--- config.mk ---
export PLATFORM = asap7
export DESIGN_NAME = regfile_mp
export DESIGN_NICKNAME = d
export VERILOG_FILES = /design/src/rtl/regfile_mp.sv
export SDC_FILE = /design/constraint.sdc
export NUM_CORES = 1
export LEC_CHECK = 0
export BUFFER_PORTS_ARGS = -buffer_cell BUFx2_ASAP7_75t_R
export CAP_MARGIN = 20
export CORE_ASPECT_RATIO = 1.5
export CORE_MARGIN = 1
export CORE_UTILIZATION = 65
export CORNER = TC
export DETAILED_ROUTE_END_ITERATION = 10
export PLACE_DENSITY = 0.93
export SLEW_MARGIN = 20
export SYNTH_ARGS = -nofsm -noshare
export SYNTH_HDL_FRONTEND = slang
export SYNTH_SLANG_ARGS = --single-unit
--- constraint.sdc ---
# times in ps, capacitances in fF
create_clock -name CLK -period 700 [get_ports CLK]
set_input_delay 70 -clock CLK [delete_from_list [all_inputs] [get_ports CLK]]
set_output_delay 70 -clock CLK [all_outputs]
set_load 10 [all_outputs]
--- src/rtl/regfile_mp.sv ---
// Multi-read-port register file with write-first bypass, optional hardwired zero
// register, and a self-clearing init sweep after reset or on CLEAR.
module regfile_mp #(
    parameter int unsigned DATA_W   = 32,
    parameter int unsigned ADDR_W   = 5,
    parameter int unsigned NUM_RD   = 2,
    parameter int unsigned ZERO_REG = 1
) (
    input  logic                       CLK,
    input  logic                       RESET,
    input  logic                       RegWrite,
    input  logic [ADDR_W-1:0]          WriteReg,
    input  logic [DATA_W-1:0]          WriteData,
    input  logic                       RdEn,
    input  logic [NUM_RD*ADDR_W-1:0]   ReadRegs,
    input  logic                       CLEAR,
    output logic [NUM_RD*DATA_W-1:0]   RdData,
    output logic                       RdValid,
    output logic                       BUSY
);

    localparam int unsigned DEPTH = 2 ** ADDR_W;
    localparam logic [ADDR_W-1:0] LAST_PTR = ADDR_W'(DEPTH - 1);
    localparam bit HAS_ZERO = (ZERO_REG != 0);

    typedef enum logic {
        ST_INIT  = 1'b0,
        ST_READY = 1'b1
    } state_t;

    state_t              state;
    logic [ADDR_W-1:0]   ptr;
    logic [DATA_W-1:0]   regs [DEPTH];
    logic                ready_op;
    logic                wr_ok;
    logic [DATA_W-1:0]   rd_word [NUM_RD];

    // CLEAR wins over any access issued in the same READY cycle
    assign ready_op = (state == ST_READY) && !CLEAR;
    assign wr_ok    = ready_op && RegWrite && !(HAS_ZERO && (WriteReg == '0));

    for (genvar g = 0; g < NUM_RD; g++) begin : g_rd
        logic [ADDR_W-1:0] addr;
        assign addr = ReadRegs[g*ADDR_W +: ADDR_W];

        always_comb begin
            rd_word[g] = regs[addr];
            if (HAS_ZERO && (addr == '0)) begin
                rd_word[g] = '0;
            end else if (wr_ok && (WriteReg == addr)) begin
                rd_word[g] = WriteData;
            end
        end
    end

    // Array has no reset; the sweep zeroes it one entry per cycle
    always_ff @(posedge CLK) begin
        if (state == ST_INIT) begin
            regs[ptr] <= '0;
        end else if (wr_ok) begin
            regs[WriteReg] <= WriteData;
        end
    end

    always_ff @(posedge CLK or posedge RESET) begin
        if (RESET) begin
            state   <= ST_INIT;
            ptr     <= '0;
            BUSY    <= 1'b1;
            RdData  <= '0;
            RdValid <= 1'b0;
        end else begin
            case (state)
                ST_INIT: begin
                    RdValid <= 1'b0;
                    if (CLEAR) begin
                        ptr <= '0;
                    end else begin
                        ptr <= ptr + ADDR_W'(1);
                        if (ptr == LAST_PTR) begin
                            state <= ST_READY;
                            BUSY  <= 1'b0;
                        end
                    end
                end
                ST_READY: begin
                    if (CLEAR) begin
                        state   <= ST_INIT;
                        ptr     <= '0;
                        BUSY    <= 1'b1;
                        RdValid <= 1'b0;
                    end else begin
                        RdValid <= RdEn;
                        if (RdEn) begin
                            for (int unsigned i = 0; i < NUM_RD; i++) begin
                                RdData[i*DATA_W +: DATA_W] <= rd_word[i];
                            end
                        end
                    end
                end
                default: state <= ST_INIT;
            endcase
        end
    end

endmodule

# --- Word-level counts from Yosys, hierarchy flattened ---
# Memory sizes are Yosys's and may differ from the RTL's.
# Cells that the tools add are included.
word_totals:
  register_bits: 72
  ramBits: 1024
  inputBits: 52
  out_inout_bits: 66
  word_cells: 52
  mem_count: 1
mem_list:
  columns: ["memory", "depth", "width", "rd", "rd_clocked_by_memory_dff", "wr", "line_no", "text"]
  rows:
  - ["regs", 32, 32, 2, 0, 1, "33", "logic [DATA_W-1:0] regs [DEPTH];"]
op_classes:
  n_addsub: 1
  eq_ne: 6
  n_mux: 24
  n_bitwise: 2
  reduce_logical: 13
op_table:
  columns: ["cell", "n"]
  rows:
  - ["$mux 32", 5]
  - ["$reduce_or 32->1", 1]
  - ["$logic_not 5->1", 3]
  - ["$mux 5", 3]
  - ["$mux 1", 12]
  - ["$eq 5x5->1", 2]
  - ["$pmux 5 s2", 1]
  - ["$pmux 1 s2", 3]
  - ["$reduce_and 3->1", 2]
  - ["$add 5x1->5 const B", 1]
  - ["$eq 5x5->1 const B", 1]
  - ["$logic_and 1x1->1", 5]
  - ["$ne 2x2->1 const B", 2]
  - ["$logic_not 1->1", 2]
  - ["$ne 2x1->1 const B", 1]
  - ["$not 1->1", 2]

# --- Logic depth before layout (Yosys ltp) ---
# Gate-level depths: netlist of run 1.
depth:
  depth_word: 9
  ltp_mapped: 12
  mapped_depth_nobuf: 6

# --- Worst setup path before layout of run 1 ---
# OpenSTA, ideal clock, no wires.
synth_timing:
  path_type: "input port to flip-flop"
  start: "in WriteReg[3]"
  end: "mem regs[21][10]"
  setup_ps: 18.0
  arrival_ps: 369.2
  required_time_ps: 682.0
  slack_ps: 312.8
  stages: 12
  path_buffers: 6
  cell_sequence: "BUFx2 > OR5x1 > BUFx6f > NAND3x2 > BUFx6f > BUFx12f > AOI21x1 > OR4x1 > BUFx6f > BUFx12f > NAND2x1 > OA21x2"
synth_via:
  elab_chain_cells: 8
  word_cells_on_any_way: 10
  cone_classes: "mux (6); reduce/logical (4)"
synth_rtl:
  columns: ["item", "line_no", "text"]
  rows:
  - ["start: declaration", "12", "input logic [ADDR_W-1:0] WriteReg,"]
  - ["$logic_not 5->1", "40", "assign wr_ok = ready_op && RegWrite && !(HAS_ZERO && (WriteReg == '0));"]
  - ["$logic_not 1->1", "40", null]
  - ["$logic_and 1x1->1", "40", null]
  - ["$mux 1", "60", "end else if (wr_ok) begin"]
  - ["$mux 1", "58", "if (state == ST_INIT) begin"]
  - ["$mux 1 (implied by the code)", "61", "regs[WriteReg] <= WriteData;"]
  - ["$reduce_or 32->1 (no line)", null, null]
  - ["$mux 32 (no line) (tied with other cells)", null, null]
  - ["end: declaration", "33", null]
# Parallel ways exist; a longest one is shown, timed or not.

# --- Worst setup path in the final report of run 1 ---
layout_timing:
  start: "reg state"
  end: "reg RdData[8]"
layout_via:
  elab_chain_cells: 6
  word_cells_on_any_way: 7
  cone_classes: "mux (2); reduce/logical (5)"
layout_rtl:
  columns: ["item", "line_no", "text"]
  rows:
  - ["start: declaration", "31", "state_t state;"]
  - ["start signal: assignment", "67", "state <= ST_INIT;"]
  - ["start signal: assignment", "81", "state <= ST_READY;"]
  - ["start signal: assignment", "88", "state <= ST_INIT;"]
  - ["$logic_and 1x1->1", "39", "assign ready_op = (state == ST_READY) && !CLEAR;"]
  - ["$logic_and 1x1->1 (2 in series)", "40", null]
  - ["$logic_and 1x1->1", "50", "end else if (wr_ok && (WriteReg == addr)) begin"]
  - ["$mux 32", "50", null]
  - ["$mux 32", "48", "if (HAS_ZERO && (addr == '0)) begin"]
  - ["end signal: indexed assignment", "96", "RdData[i*DATA_W +: DATA_W] <= rd_word[i];"]
  - ["end: declaration", "17", "output logic [NUM_RD*DATA_W-1:0] RdData,"]
# Parallel ways exist; a longest one is shown, timed or not.
# A chain may end at the register's enable or synchronous reset.

==> impl_metrics.json, run 1 <==
{
  "ys_warn_count": 1,
  "grt_usage_pct": 18.8,
  "grt_pass1_vias": 61600,
  "worstSetupStartpointType": "register",
  "start_util_pct": 65.6,
  "top_usage_layer": "M3",
  "syn-cell-area_um2": 905,
  "synth_xor_area_share_pct": 0.213,
  "synth-seq-area-share_pct": 36.0,
  "num_rows": 168,
  "numCtsBuffers": 51,
  "worstMarginPinSlew_ps": 359,
  "grt_setup_unrepaired": "false",
  "avgSynthCellArea_um2": 0.121,
  "relSlewSlack_pct": -12.3,
  "cts_setup_buffers": 0,
  "dpl.hpwl_mm": 15.3,
  "drtAntennaViolNets": 0,
  "synth-compound-area-share_pct": 29.2,
  "p_total_uw": 4530,
  "synth_comb_area_leader": "compound AO/OA/AOI/OAI gates",
  "yosys.area.top_type_share_pct": 33.0,
  "end_kind": "register",
  "clock-sinks": 1096,
  "whs_path_depth": 2,
  "synthCells": 7451,
  "gr-usage-m4_pct": 5.65,
  "critical_path_class": "reg2reg",
  "globalplace.congestion": 0.638,
  "cts_tree": "built",
  "fill_cells": 6254,
  "first_pass_iters": 5,
  "grt_util_m3_pct": 40.9,
  "route.final.wire_length_mm": 25.1,
  "gr-total-overflow": 0,
  "setup_viol_count_final": 0,
  "die_h_um": 47.7,
  "pin_count": 118,
  "synthSimpleGateAreaFrac_pct": 24.9,
  "vdd_drop_max_v": 0.00309,
  "cts-resized-gates": 0,
  "num_vias": 70300,
  "diodes": 0,
  "grt_util_m2_pct": 37.1,
  "fin_crit_sh_pct": 83.2,
  "clk_pin_slew_worst_paths_ps": 27,
  "drv_slew": 68,
  "multi_input_area_um2": 492,
  "violations": "slew limit",
  "hp-class": "in2reg",
  "cts_root_buf": "BUFx16f",
  "avgViaCountPerCell": 9.26,
  "synth_top_cell_by_area": "DFFHQNx1",
  "fin_skew_ps": 11.6,
  "powerDensity_mw_per_mm2": 4960,
  "ys_ff_latch": 1096,
  "synth_cell_types": 38,
  "period_minus_slack_ps": 582,
  "die_w_um": 32.5,
  "clk_latency_ps": 97,
  "nNetsFinal": 7174,
  "max_freq_mhz": 1720,
  "drv_cap": 0,
  "core_mm2": 0.00138,
  "drt_iter0_markers": 2195,
  "fin_tns_setup_ps": 0,
  "worstRegToRegCells": 7,
  "synth.area.top_cells": "DFFHQNx1 (33%), NAND2x1 (13%), OA21x2 (8.9%)",
  "drive_above_1_share_pct": 31.0,
  "grt_pass1_wl_mm": 35.9,
  "crit_fanout": 28,
  "area_delta_synth_final_pct": 1.02,
  "hold_viol": 0,
  "drc": 0,
  "wl_per_cell_um": 3.31,
  "register_area_um2": 326,
  "outcome": "finished with violations",
  "htreeDepth": 2,
  "clockBufferDepth": 3,
  "dieArea_mm2": 0.00155,
  "p_leak_uw": 0.896,
  "yosys.area_share.adder_pct": 0,
  "cp.required_ps": 782,
  "crit_arrival_ps": 664,
  "io_buffers": 117,
  "grt_max_degree": 127
}
## cell usage in the layout (no fill, tap or decap), drive strengths merged
| cell type | count |
|---|---|
| AND2 | 304 |
| OA21 | 788 |
| OA211 | 667 |
| OR3 | 156 |
| NAND3 | 1 |
| AO21 | 788 |
| DFFASRHQN | 72 |
| OR5 | 21 |
| OR4 | 89 |
| OR2 | 14 |
| AO33 | 6 |
| TIEHI | 72 |
| CKINVDC | 2 |
| AOI21 | 19 |
| AO222 | 22 |
| NAND2 | 1347 |
| DFFHQN | 1024 |
| BUF | 364 |
| AOI22 | 126 |
| AND5 | 6 |
| INV | 574 |
| OAI21 | 8 |
| NOR3 | 1 |
| AO22 | 45 |
| AND4 | 46 |
| OA22 | 1 |
| AO32 | 7 |
| AO221 | 14 |
| OA33 | 13 |
| NOR2 | 384 |
| AND3 | 171 |
| XNOR2 | 12 |
## metrics by stage
step	instances	hold slack, ps	worst slack [ps]	util, %	area [µm²]
final	7585	5.53	118	66.3	914
after global routing	7585	6.89	116	66.3	914
after CTS	7583	0.261	135	66.3	914
after detailed placement	7468	54.5	146	64.0	883
after global placement	7466	54.5	153	64.0	883
after floorplan	7522	52.3	313	-	908
## sequential cells by signal (all words and copies together) (netlist names)
register / flops
BUSY: 1
RdData: 64
RdValid: 1
ptr: 5
regs: 1024
state: 1
## worst paths after layout
kind / from / endpoint / slack, ps
min in group asynchronous: RESET / RdData[29]$_DFFE_PP0P_ / 16
max in group asynchronous: RESET / RdData[16]$_DFFE_PP0P_ / 555
worst max-delay path: state$_DFF_PP0_ / RdData[8]$_DFFE_PP0P_ / 118
worst max register to register: state$_DFF_PP0_ / RdData[8]$_DFFE_PP0P_ / 118
worst min register to register: regs[0][30]$_DFFE_PP_ / regs[0][30]$_DFFE_PP_ / 55
worst min-delay path: WriteData[29] / RdData[61]$_DFFE_PP0P_ / 6
## critical path: stages, from the launching register on
cell and delay [ps]:
DFFASRHQNx1 90, NOR2x1 73, AND3x1 75, BUFx3 63, AND4x1 53, NOR3x1 81
BUFx3 66, AO222x2 50
## synthesized netlist by cell type
cell and instances:
BUFx12f 25, AO33x2 6, BUFx4f 21, AND4x1 46, BUFx2 579, NOR3x1 1, AND5x1 6, OR4x1 89
BUFx3 80, OA22x2 1, NOR2x1 384, TIEHIx1 1, OR3x1 156, OA33x2 13, NAND2x1 1346, AO222x2 22
INVx1 559, AO32x1 7, XNOR2x2 12, AO221x1 14, AO22x1 45, BUFx6f 33, DFFASRHQNx1 72, AOI22x1 126
AOI21x1 19, BUFx4 1, DFFHQNx1 1024, OR2x2 14, NAND2x2 1, OA211x2 667, NAND3x2 1, AND2x2 303
AND3x1 171, OR5x1 21, AO21x1 788, AND2x4 1, OA21x2 788, OAI21x1 8
## per-layer routing
layer  vias up  routed length, µm
M1       24600                  -
M2       37100               6240
M3        7527              12700
M4        1061               4500
M5          42               1610
M6           8                 43
M7           -                 42
## cell type report
cell class / count / area share (%)
Inverter: 559 / 2.70
Timing Repair Buffer: 286 / 3.01
Tie cell: 72 / 0.344
Sequential cell: 1096 / 35.6
Multi-Input combinational cell: 5056 / 53.8
Clock buffer: 78 / 2.99
Tap cell: 421 / 1.34
Clock inverter: 17 / 0.206
## repair_timing
action | 4_1_cts | 5_1_grt
endpoints found under the setup margin | 0 | 0
hold endpoints to repair | 36 | 0
hold buffers | 20 | 0
## cells by family (layout without fill, tap and decap cells)
group | after synthesis | after routing
AO/OA/AOI/OAI | 2504 | 2504
XOR/XNOR | 12 | 12
buffers and inverters | 1298 | 940
flip-flops | 1096 | 1096
other | 1 | 72
AND/OR/NAND/NOR | 2540 | 2540
## power breakdown
| part | internal [µW] | switching, µW | leakage [µW] |
|---|---|---|---|
| Clock | 881 | 659 | 0.0454 |
| Combinational | 393 | 419 | 0.619 |
| Sequential | 2050 | 135 | 0.232 |
| Total | 3320 | 1210 | 0.896 |
Note: power is estimated with default switching activity, not from simulation.
==> run 2, diff against run 1 <==
--- a/config.mk
+++ b/config.mk
@@ -9,10 +9,10 @@
 export CAP_MARGIN = 20
 export CORE_ASPECT_RATIO = 1.5
 export CORE_MARGIN = 1
-export CORE_UTILIZATION = 65
+export CORE_UTILIZATION = 57
 export CORNER = TC
 export DETAILED_ROUTE_END_ITERATION = 10
-export PLACE_DENSITY = 0.93
+export PLACE_DENSITY = 0.88
 export SLEW_MARGIN = 20
 export SYNTH_ARGS = -nofsm -noshare
 export SYNTH_HDL_FRONTEND = slang
==> constraint.sdc (replaced) <==
# times in ps, capacitances in fF
create_clock -name CLK -period 500 [get_ports CLK]
set_input_delay 50 -clock CLK [delete_from_list [all_inputs] [get_ports CLK]]
set_output_delay 50 -clock CLK [all_outputs]
set_load 10 [all_outputs]
==> impl_metrics.json, run 2 (synthesized netlist as in run 1, its figures left out) <==
{
  "outcome": "completed",
  "pre_cts_ws_ps": 48.1,
  "p_leak_uw": 0.910,
  "final_cells": 7706,
  "wl_per_cell_um": 3.36,
  "final_common_cell": "NAND2x1",
  "clk_pin_slew_worst_paths_ps": 23,
  "crit_fanout": 44,
  "drive_above_1_share_pct": 31.9,
  "start_util_pct": 57.3,
  "diodes": 0,
  "clock-sinks": 1096,
  "die_w_um": 34.5,
  "pin_count": 118,
  "avgViaCountPerCell": 9.11,
  "route.final.wire_length_mm": 25.9,
  "timing.rr.start": "state$_DFF_PP0_",
  "grt_pass1_vias": 61800,
  "htreeDepth": 2,
  "io_buffers": 117,
  "num_rows": 180,
  "critical_path_class": "reg2reg",
  "drv_cap": 0,
  "grt_pass1_wl_mm": 36.8,
  "drv_slew": 0,
  "dp.cells": 7549,
  "dpl.hpwl_mm": 15.9,
  "end_kind": "register",
  "layout_common_cells": "NAND2x1 (1346), DFFHQNx1 (1024), OA21x2 (788)",
  "worst_slack_ps": 28.1,
  "top_register": "regs",
  "numCtsBuffers": 51,
  "dieArea_mm2": 0.00175,
  "fin_crit_sh_pct": 94.4,
  "num_vias": 70200,
  "max_freq_mhz": 2120,
  "core_mm2": 0.00158,
  "powerDensity_mw_per_mm2": 6930,
  "cts_tree": "built",
  "cts_hold_buf": 61,
  "worstSetupStartpointType": "register",
  "critPathLaunch": "state$_DFF_PP0_",
  "fin_skew_ps": 15.2,
  "die_h_um": 50.8,
  "cts_root_buf": "BUFx16f",
  "worstMarginPinSlew_ps": 246,
  "hold_viol": 0,
  "nNetsFinal": 7264,
  "hp-class": "in2reg",
  "cp.required_ps": 576,
  "min-delay-start": "CLEAR",
  "grt_setup_unrepaired": "false",
  "period_minus_slack_ps": 472,
  "drt_iter0_markers": 2205,
  "setup_viol_count_final": 0,
  "area_delta_synth_final_pct": 2.13,
  "clockBufferDepth": 3,
  "grt_max_degree": 117,
  "vdd_drop_max_v": 0.00683,
  "cts-resized-gates": 0,
  "clk_latency_ps": 100,
  "drtAntennaViolNets": 0,
  "cts_setup_buffers": 0,
  "crit_arrival_ps": 548,
  "relSlewSlack_pct": 23.2,
  "gr-total-overflow": 0,
  "drc": 0,
  "reg.largest.list": "regs x1024, RdData x64, ptr x5",
  "globalplace.congestion": 0.613,
  "fin_tns_setup_ps": 0,
  "largest_register_ffs": 1024,
  "first_pass_iters": 6,
  "grt_usage_pct": 17.0
}
[run 2: cell type report]
cell class,instances,area [µm²]
fill,7343,656
multi-input combinational,5056,492
sequential,1096,326
timing repair buffer,376,36.1
clock buffer,79,27.8
inverter,559,24.6
tap,451,13.2
tie,72,3.15
clock inverter,17,2.04
[run 2: critical path: stages (launching register included)]
cell         delay, ps
DFFASRHQNx1         66
NOR2x1              57
NAND3x2             78
AOI21x1             47
OR4x1               53
BUFx6f              35
NAND2x1             32
OA21x2              27
[run 2: power by group]
| part | internal, µW | switching [µW] |
|---|---|---|
| registers | 2860 | 188 |
| logic | 559 | 596 |
| clock network | 1260 | 940 |
[run 2: worst paths after layout]
kind                                     endpoint  slack [ps]  cells after the start
max reg2reg                regs[21][12]$_DFFE_PP_          28                      7
max                        regs[21][12]$_DFFE_PP_          28                      7
min                               state$_DFF_PP0_           8                      4
max in group asynchronous      ptr[1]$_DFFE_PP0P_         381                      7
min in group asynchronous        BUSY$_DFFE_PP1P_          25                      6
min reg2reg                 regs[0][24]$_DFFE_PP_          55                      1
[run 2: per-layer routing]
layer  wire [µm]  vias up  track usage, %
M1             -    24700               -
M2          6570    37400            34.0
M3         13200     6966            37.4
M4          4320     1107            3.96
M5          1770       35            6.92
M6            39        2          0.0807
M7             3        -          0.0219
[run 2: metrics by stage]
step / power (µW) / area (µm²) / hold WS (ps) / util (%)
2_1_floorplan: 4090 / 908 / 44.6 / -
3_5_place_dp: 4260 / 890 / 54.4 / 56.3
4_1_cts: 6370 / 924 / 0.0265 / 58.5
5_1_grt: 6490 / 924 / 4.00 / 58.5
6_report: 6410 / 924 / 8.30 / 58.5
3_3_place_gp: 4240 / 890 / 54.5 / 56.3
==> run 3, diff against run 2 <==
--- a/config.mk
+++ b/config.mk
@@ -6,12 +6,12 @@
 export NUM_CORES = 1
 export LEC_CHECK = 0
 export BUFFER_PORTS_ARGS = -buffer_cell BUFx2_ASAP7_75t_R
-export CAP_MARGIN = 20
 export CORE_ASPECT_RATIO = 1.5
 export CORE_MARGIN = 1
 export CORE_UTILIZATION = 57
 export CORNER = TC
 export DETAILED_ROUTE_END_ITERATION = 10
+export HOLD_SLACK_MARGIN = 12.0
 export PLACE_DENSITY = 0.88
 export SLEW_MARGIN = 20
 export SYNTH_ARGS = -nofsm -noshare
==> impl_metrics.json, run 3 (synthesized netlist as in run 1, its figures left out) <==
{
  "largest_register_ffs": 1024,
  "grt_pass1_vias": 62000,
  "wl_per_cell_um": 3.36,
  "diodes": 0,
  "clk_pin_slew_worst_paths_ps": 23,
  "slowest_stage": "OA211x2",
  "worstMarginPinSlew_ps": 241,
  "p_int_uw": 4680,
  "cts-resized-gates": 0,
  "setup_viol_count_final": 0,
  "pin_count": 118,
  "period_minus_slack_ps": 475,
  "die_w_um": 34.5,
  "drv_slew": 0,
  "critical_path_class": "reg2reg",
  "cts_setup_buffers": 0,
  "max_freq_mhz": 2100,
  "hp-class": "in2async",
  "worst_slack_ps": 24.5,
  "final_common_cell": "NAND2x1",
  "layout_common_cells": "NAND2x1 (1346), DFFHQNx1 (1024), OA21x2 (788)",
  "p_leak_uw": 0.912,
  "end_kind": "register",
  "fin_skew_ps": 14.8,
  "drc": 0,
  "route.final.wire_length_mm": 25.9,
  "clock_power_share_pct": 34.3,
  "dieArea_mm2": 0.00175,
  "area_delta_synth_final_pct": 2.31,
  "p_sw_share_pct": 26.9,
  "grt_max_degree": 117,
  "drt_iter0_markers": 1949,
  "reg.largest.list": "regs x1024, RdData x64, ptr x5",
  "dp.cells": 7549,
  "cts_tree": "built",
  "top_register": "regs",
  "worstSetupStartpointType": "register",
  "powerDensity_mw_per_mm2": 6920,
  "grt_pass1_wl_mm": 36.9,
  "clock-sinks": 1096,
  "fin_crit_sh_pct": 95.1,
  "nNetsFinal": 7286,
  "gr-total-overflow": 0,
  "numCtsBuffers": 51,
  "hold_viol": 0,
  "start_util_pct": 57.3,
  "comb_power_share_pct": 18.1,
  "htreeDepth": 2,
  "die_h_um": 50.8,
  "clk_latency_ps": 99,
  "cp.required_ps": 575,
  "num_vias": 70300,
  "crit_arrival_ps": 551,
  "crit_buf_inv": 2,
  "num_rows": 180,
  "drtAntennaViolNets": 0,
  "path_cells": "NOR2x1 > AND3x1 > BUFx3 > AND4x1 > OA211x2 > AO222x2 > BUFx2",
  "dpl.hpwl_mm": 15.9,
  "fin_tns_setup_ps": 0,
  "first_pass_iters": 6,
  "pre_cts_ws_ps": 48.1,
  "clockBufferDepth": 3,
  "core_mm2": 0.00158,
  "switching_power_uw": 1730,
  "grt_setup_unrepaired": "false",
  "outcome": "completed",
  "vdd_drop_max_v": 0.00684,
  "cts_hold_buf": 83,
  "path_delay_family": "simple AND/OR/NAND/NOR gates",
  "slowest_delay_ps": 96,
  "final_cells": 7728,
  "crit_fanout": 32,
  "seqPwrFrac_pct": 47.6,
  "drv_cap": 0,
  "io_buffers": 117,
  "grt_usage_pct": 17.0,
  "avgViaCountPerCell": 9.09,
  "globalplace.congestion": 0.613,
  "drive_above_1_share_pct": 32.1,
  "relSlewSlack_pct": 24.6,
  "cts_root_buf": "BUFx16f"
}
[run 3: cell types whose count changed in the layout (fill, tap and decap cells not counted), sizes merged]
cell and delta:
BUF +22
[run 3: layout make-up]
cell class | count | area (µm²)
inverter | 559 | 24.6
tie | 72 | 3.15
timing repair buffer | 398 | 37.7
sequential | 1096 | 326
multi-input combinational | 5056 | 492
fill | 7334 | 654
clock inverter | 17 | 2.04
clock buffer | 79 | 27.8
tap | 451 | 13.2
[run 3: through the flow]
stage / instance area [µm²] / hold WS (ps) / total power, µW / utilization (%)
floorplan: 908 / 44.6 / 4090 / -
global placement: 890 / 54.5 / 4240 / 56.3
detailed placement: 890 / 54.4 / 4260 / 56.3
CTS: 926 / 12.0 / 6370 / 58.6
global route: 926 / 12.0 / 6490 / 58.6
finish: 926 / 16.9 / 6410 / 58.6
[run 3: final timing paths]
path | from | endpoint | slack, ps | cells after the start
setup / recovery | state$_DFF_PP0_ | RdData[14]$_DFFE_PP0P_ | 25 | 7
hold / removal | RESET | ptr[4]$_DFFE_PP0P_ | 17 | 5
setup reg to reg | state$_DFF_PP0_ | RdData[14]$_DFFE_PP0P_ | 25 | 7
hold reg to reg | regs[0][24]$_DFFE_PP_ | regs[0][24]$_DFFE_PP_ | 55 | 1
max in group asynchronous | RESET | BUSY$_DFFE_PP1P_ | 391 | 5
min in group CLK | WriteData[0] | RdData[32]$_DFFE_PP0P_ | 21 | 4
[run 3: power groups by stage]
stage	combinational, µW	clock (µW)	sequential (µW)
after floorplan	969	0	3120
after global placement	1110	0	3140
after detailed placement	1120	0	3140
after CTS	1140	2180	3060
after global routing	1190	2240	3060
final	1160	2200	3050
[run 3: worst reg2reg max path, stage by stage, from the launching register on]
cell and delay [ps]:
DFFASRHQNx1 69, NOR2x1 64, AND3x1 52, BUFx3 36
AND4x1 43, OA211x2 96, AO222x2 71, BUFx2 20
[run 3: per-layer routing]
layer / up-vias / part of all wire (%) / routed length, µm / global-route usage, %
M7: - / 0.046 / 12 / 0.0219
M6: 8 / 0.14 / 36 / 0.0807
M5: 38 / 6.8 / 1770 / 7.13
M4: 1036 / 17 / 4280 / 4.05
M3: 6915 / 51 / 13200 / 37.3
M2: 37500 / 25 / 6610 / 34.0
M1: 24800 / - / - / -
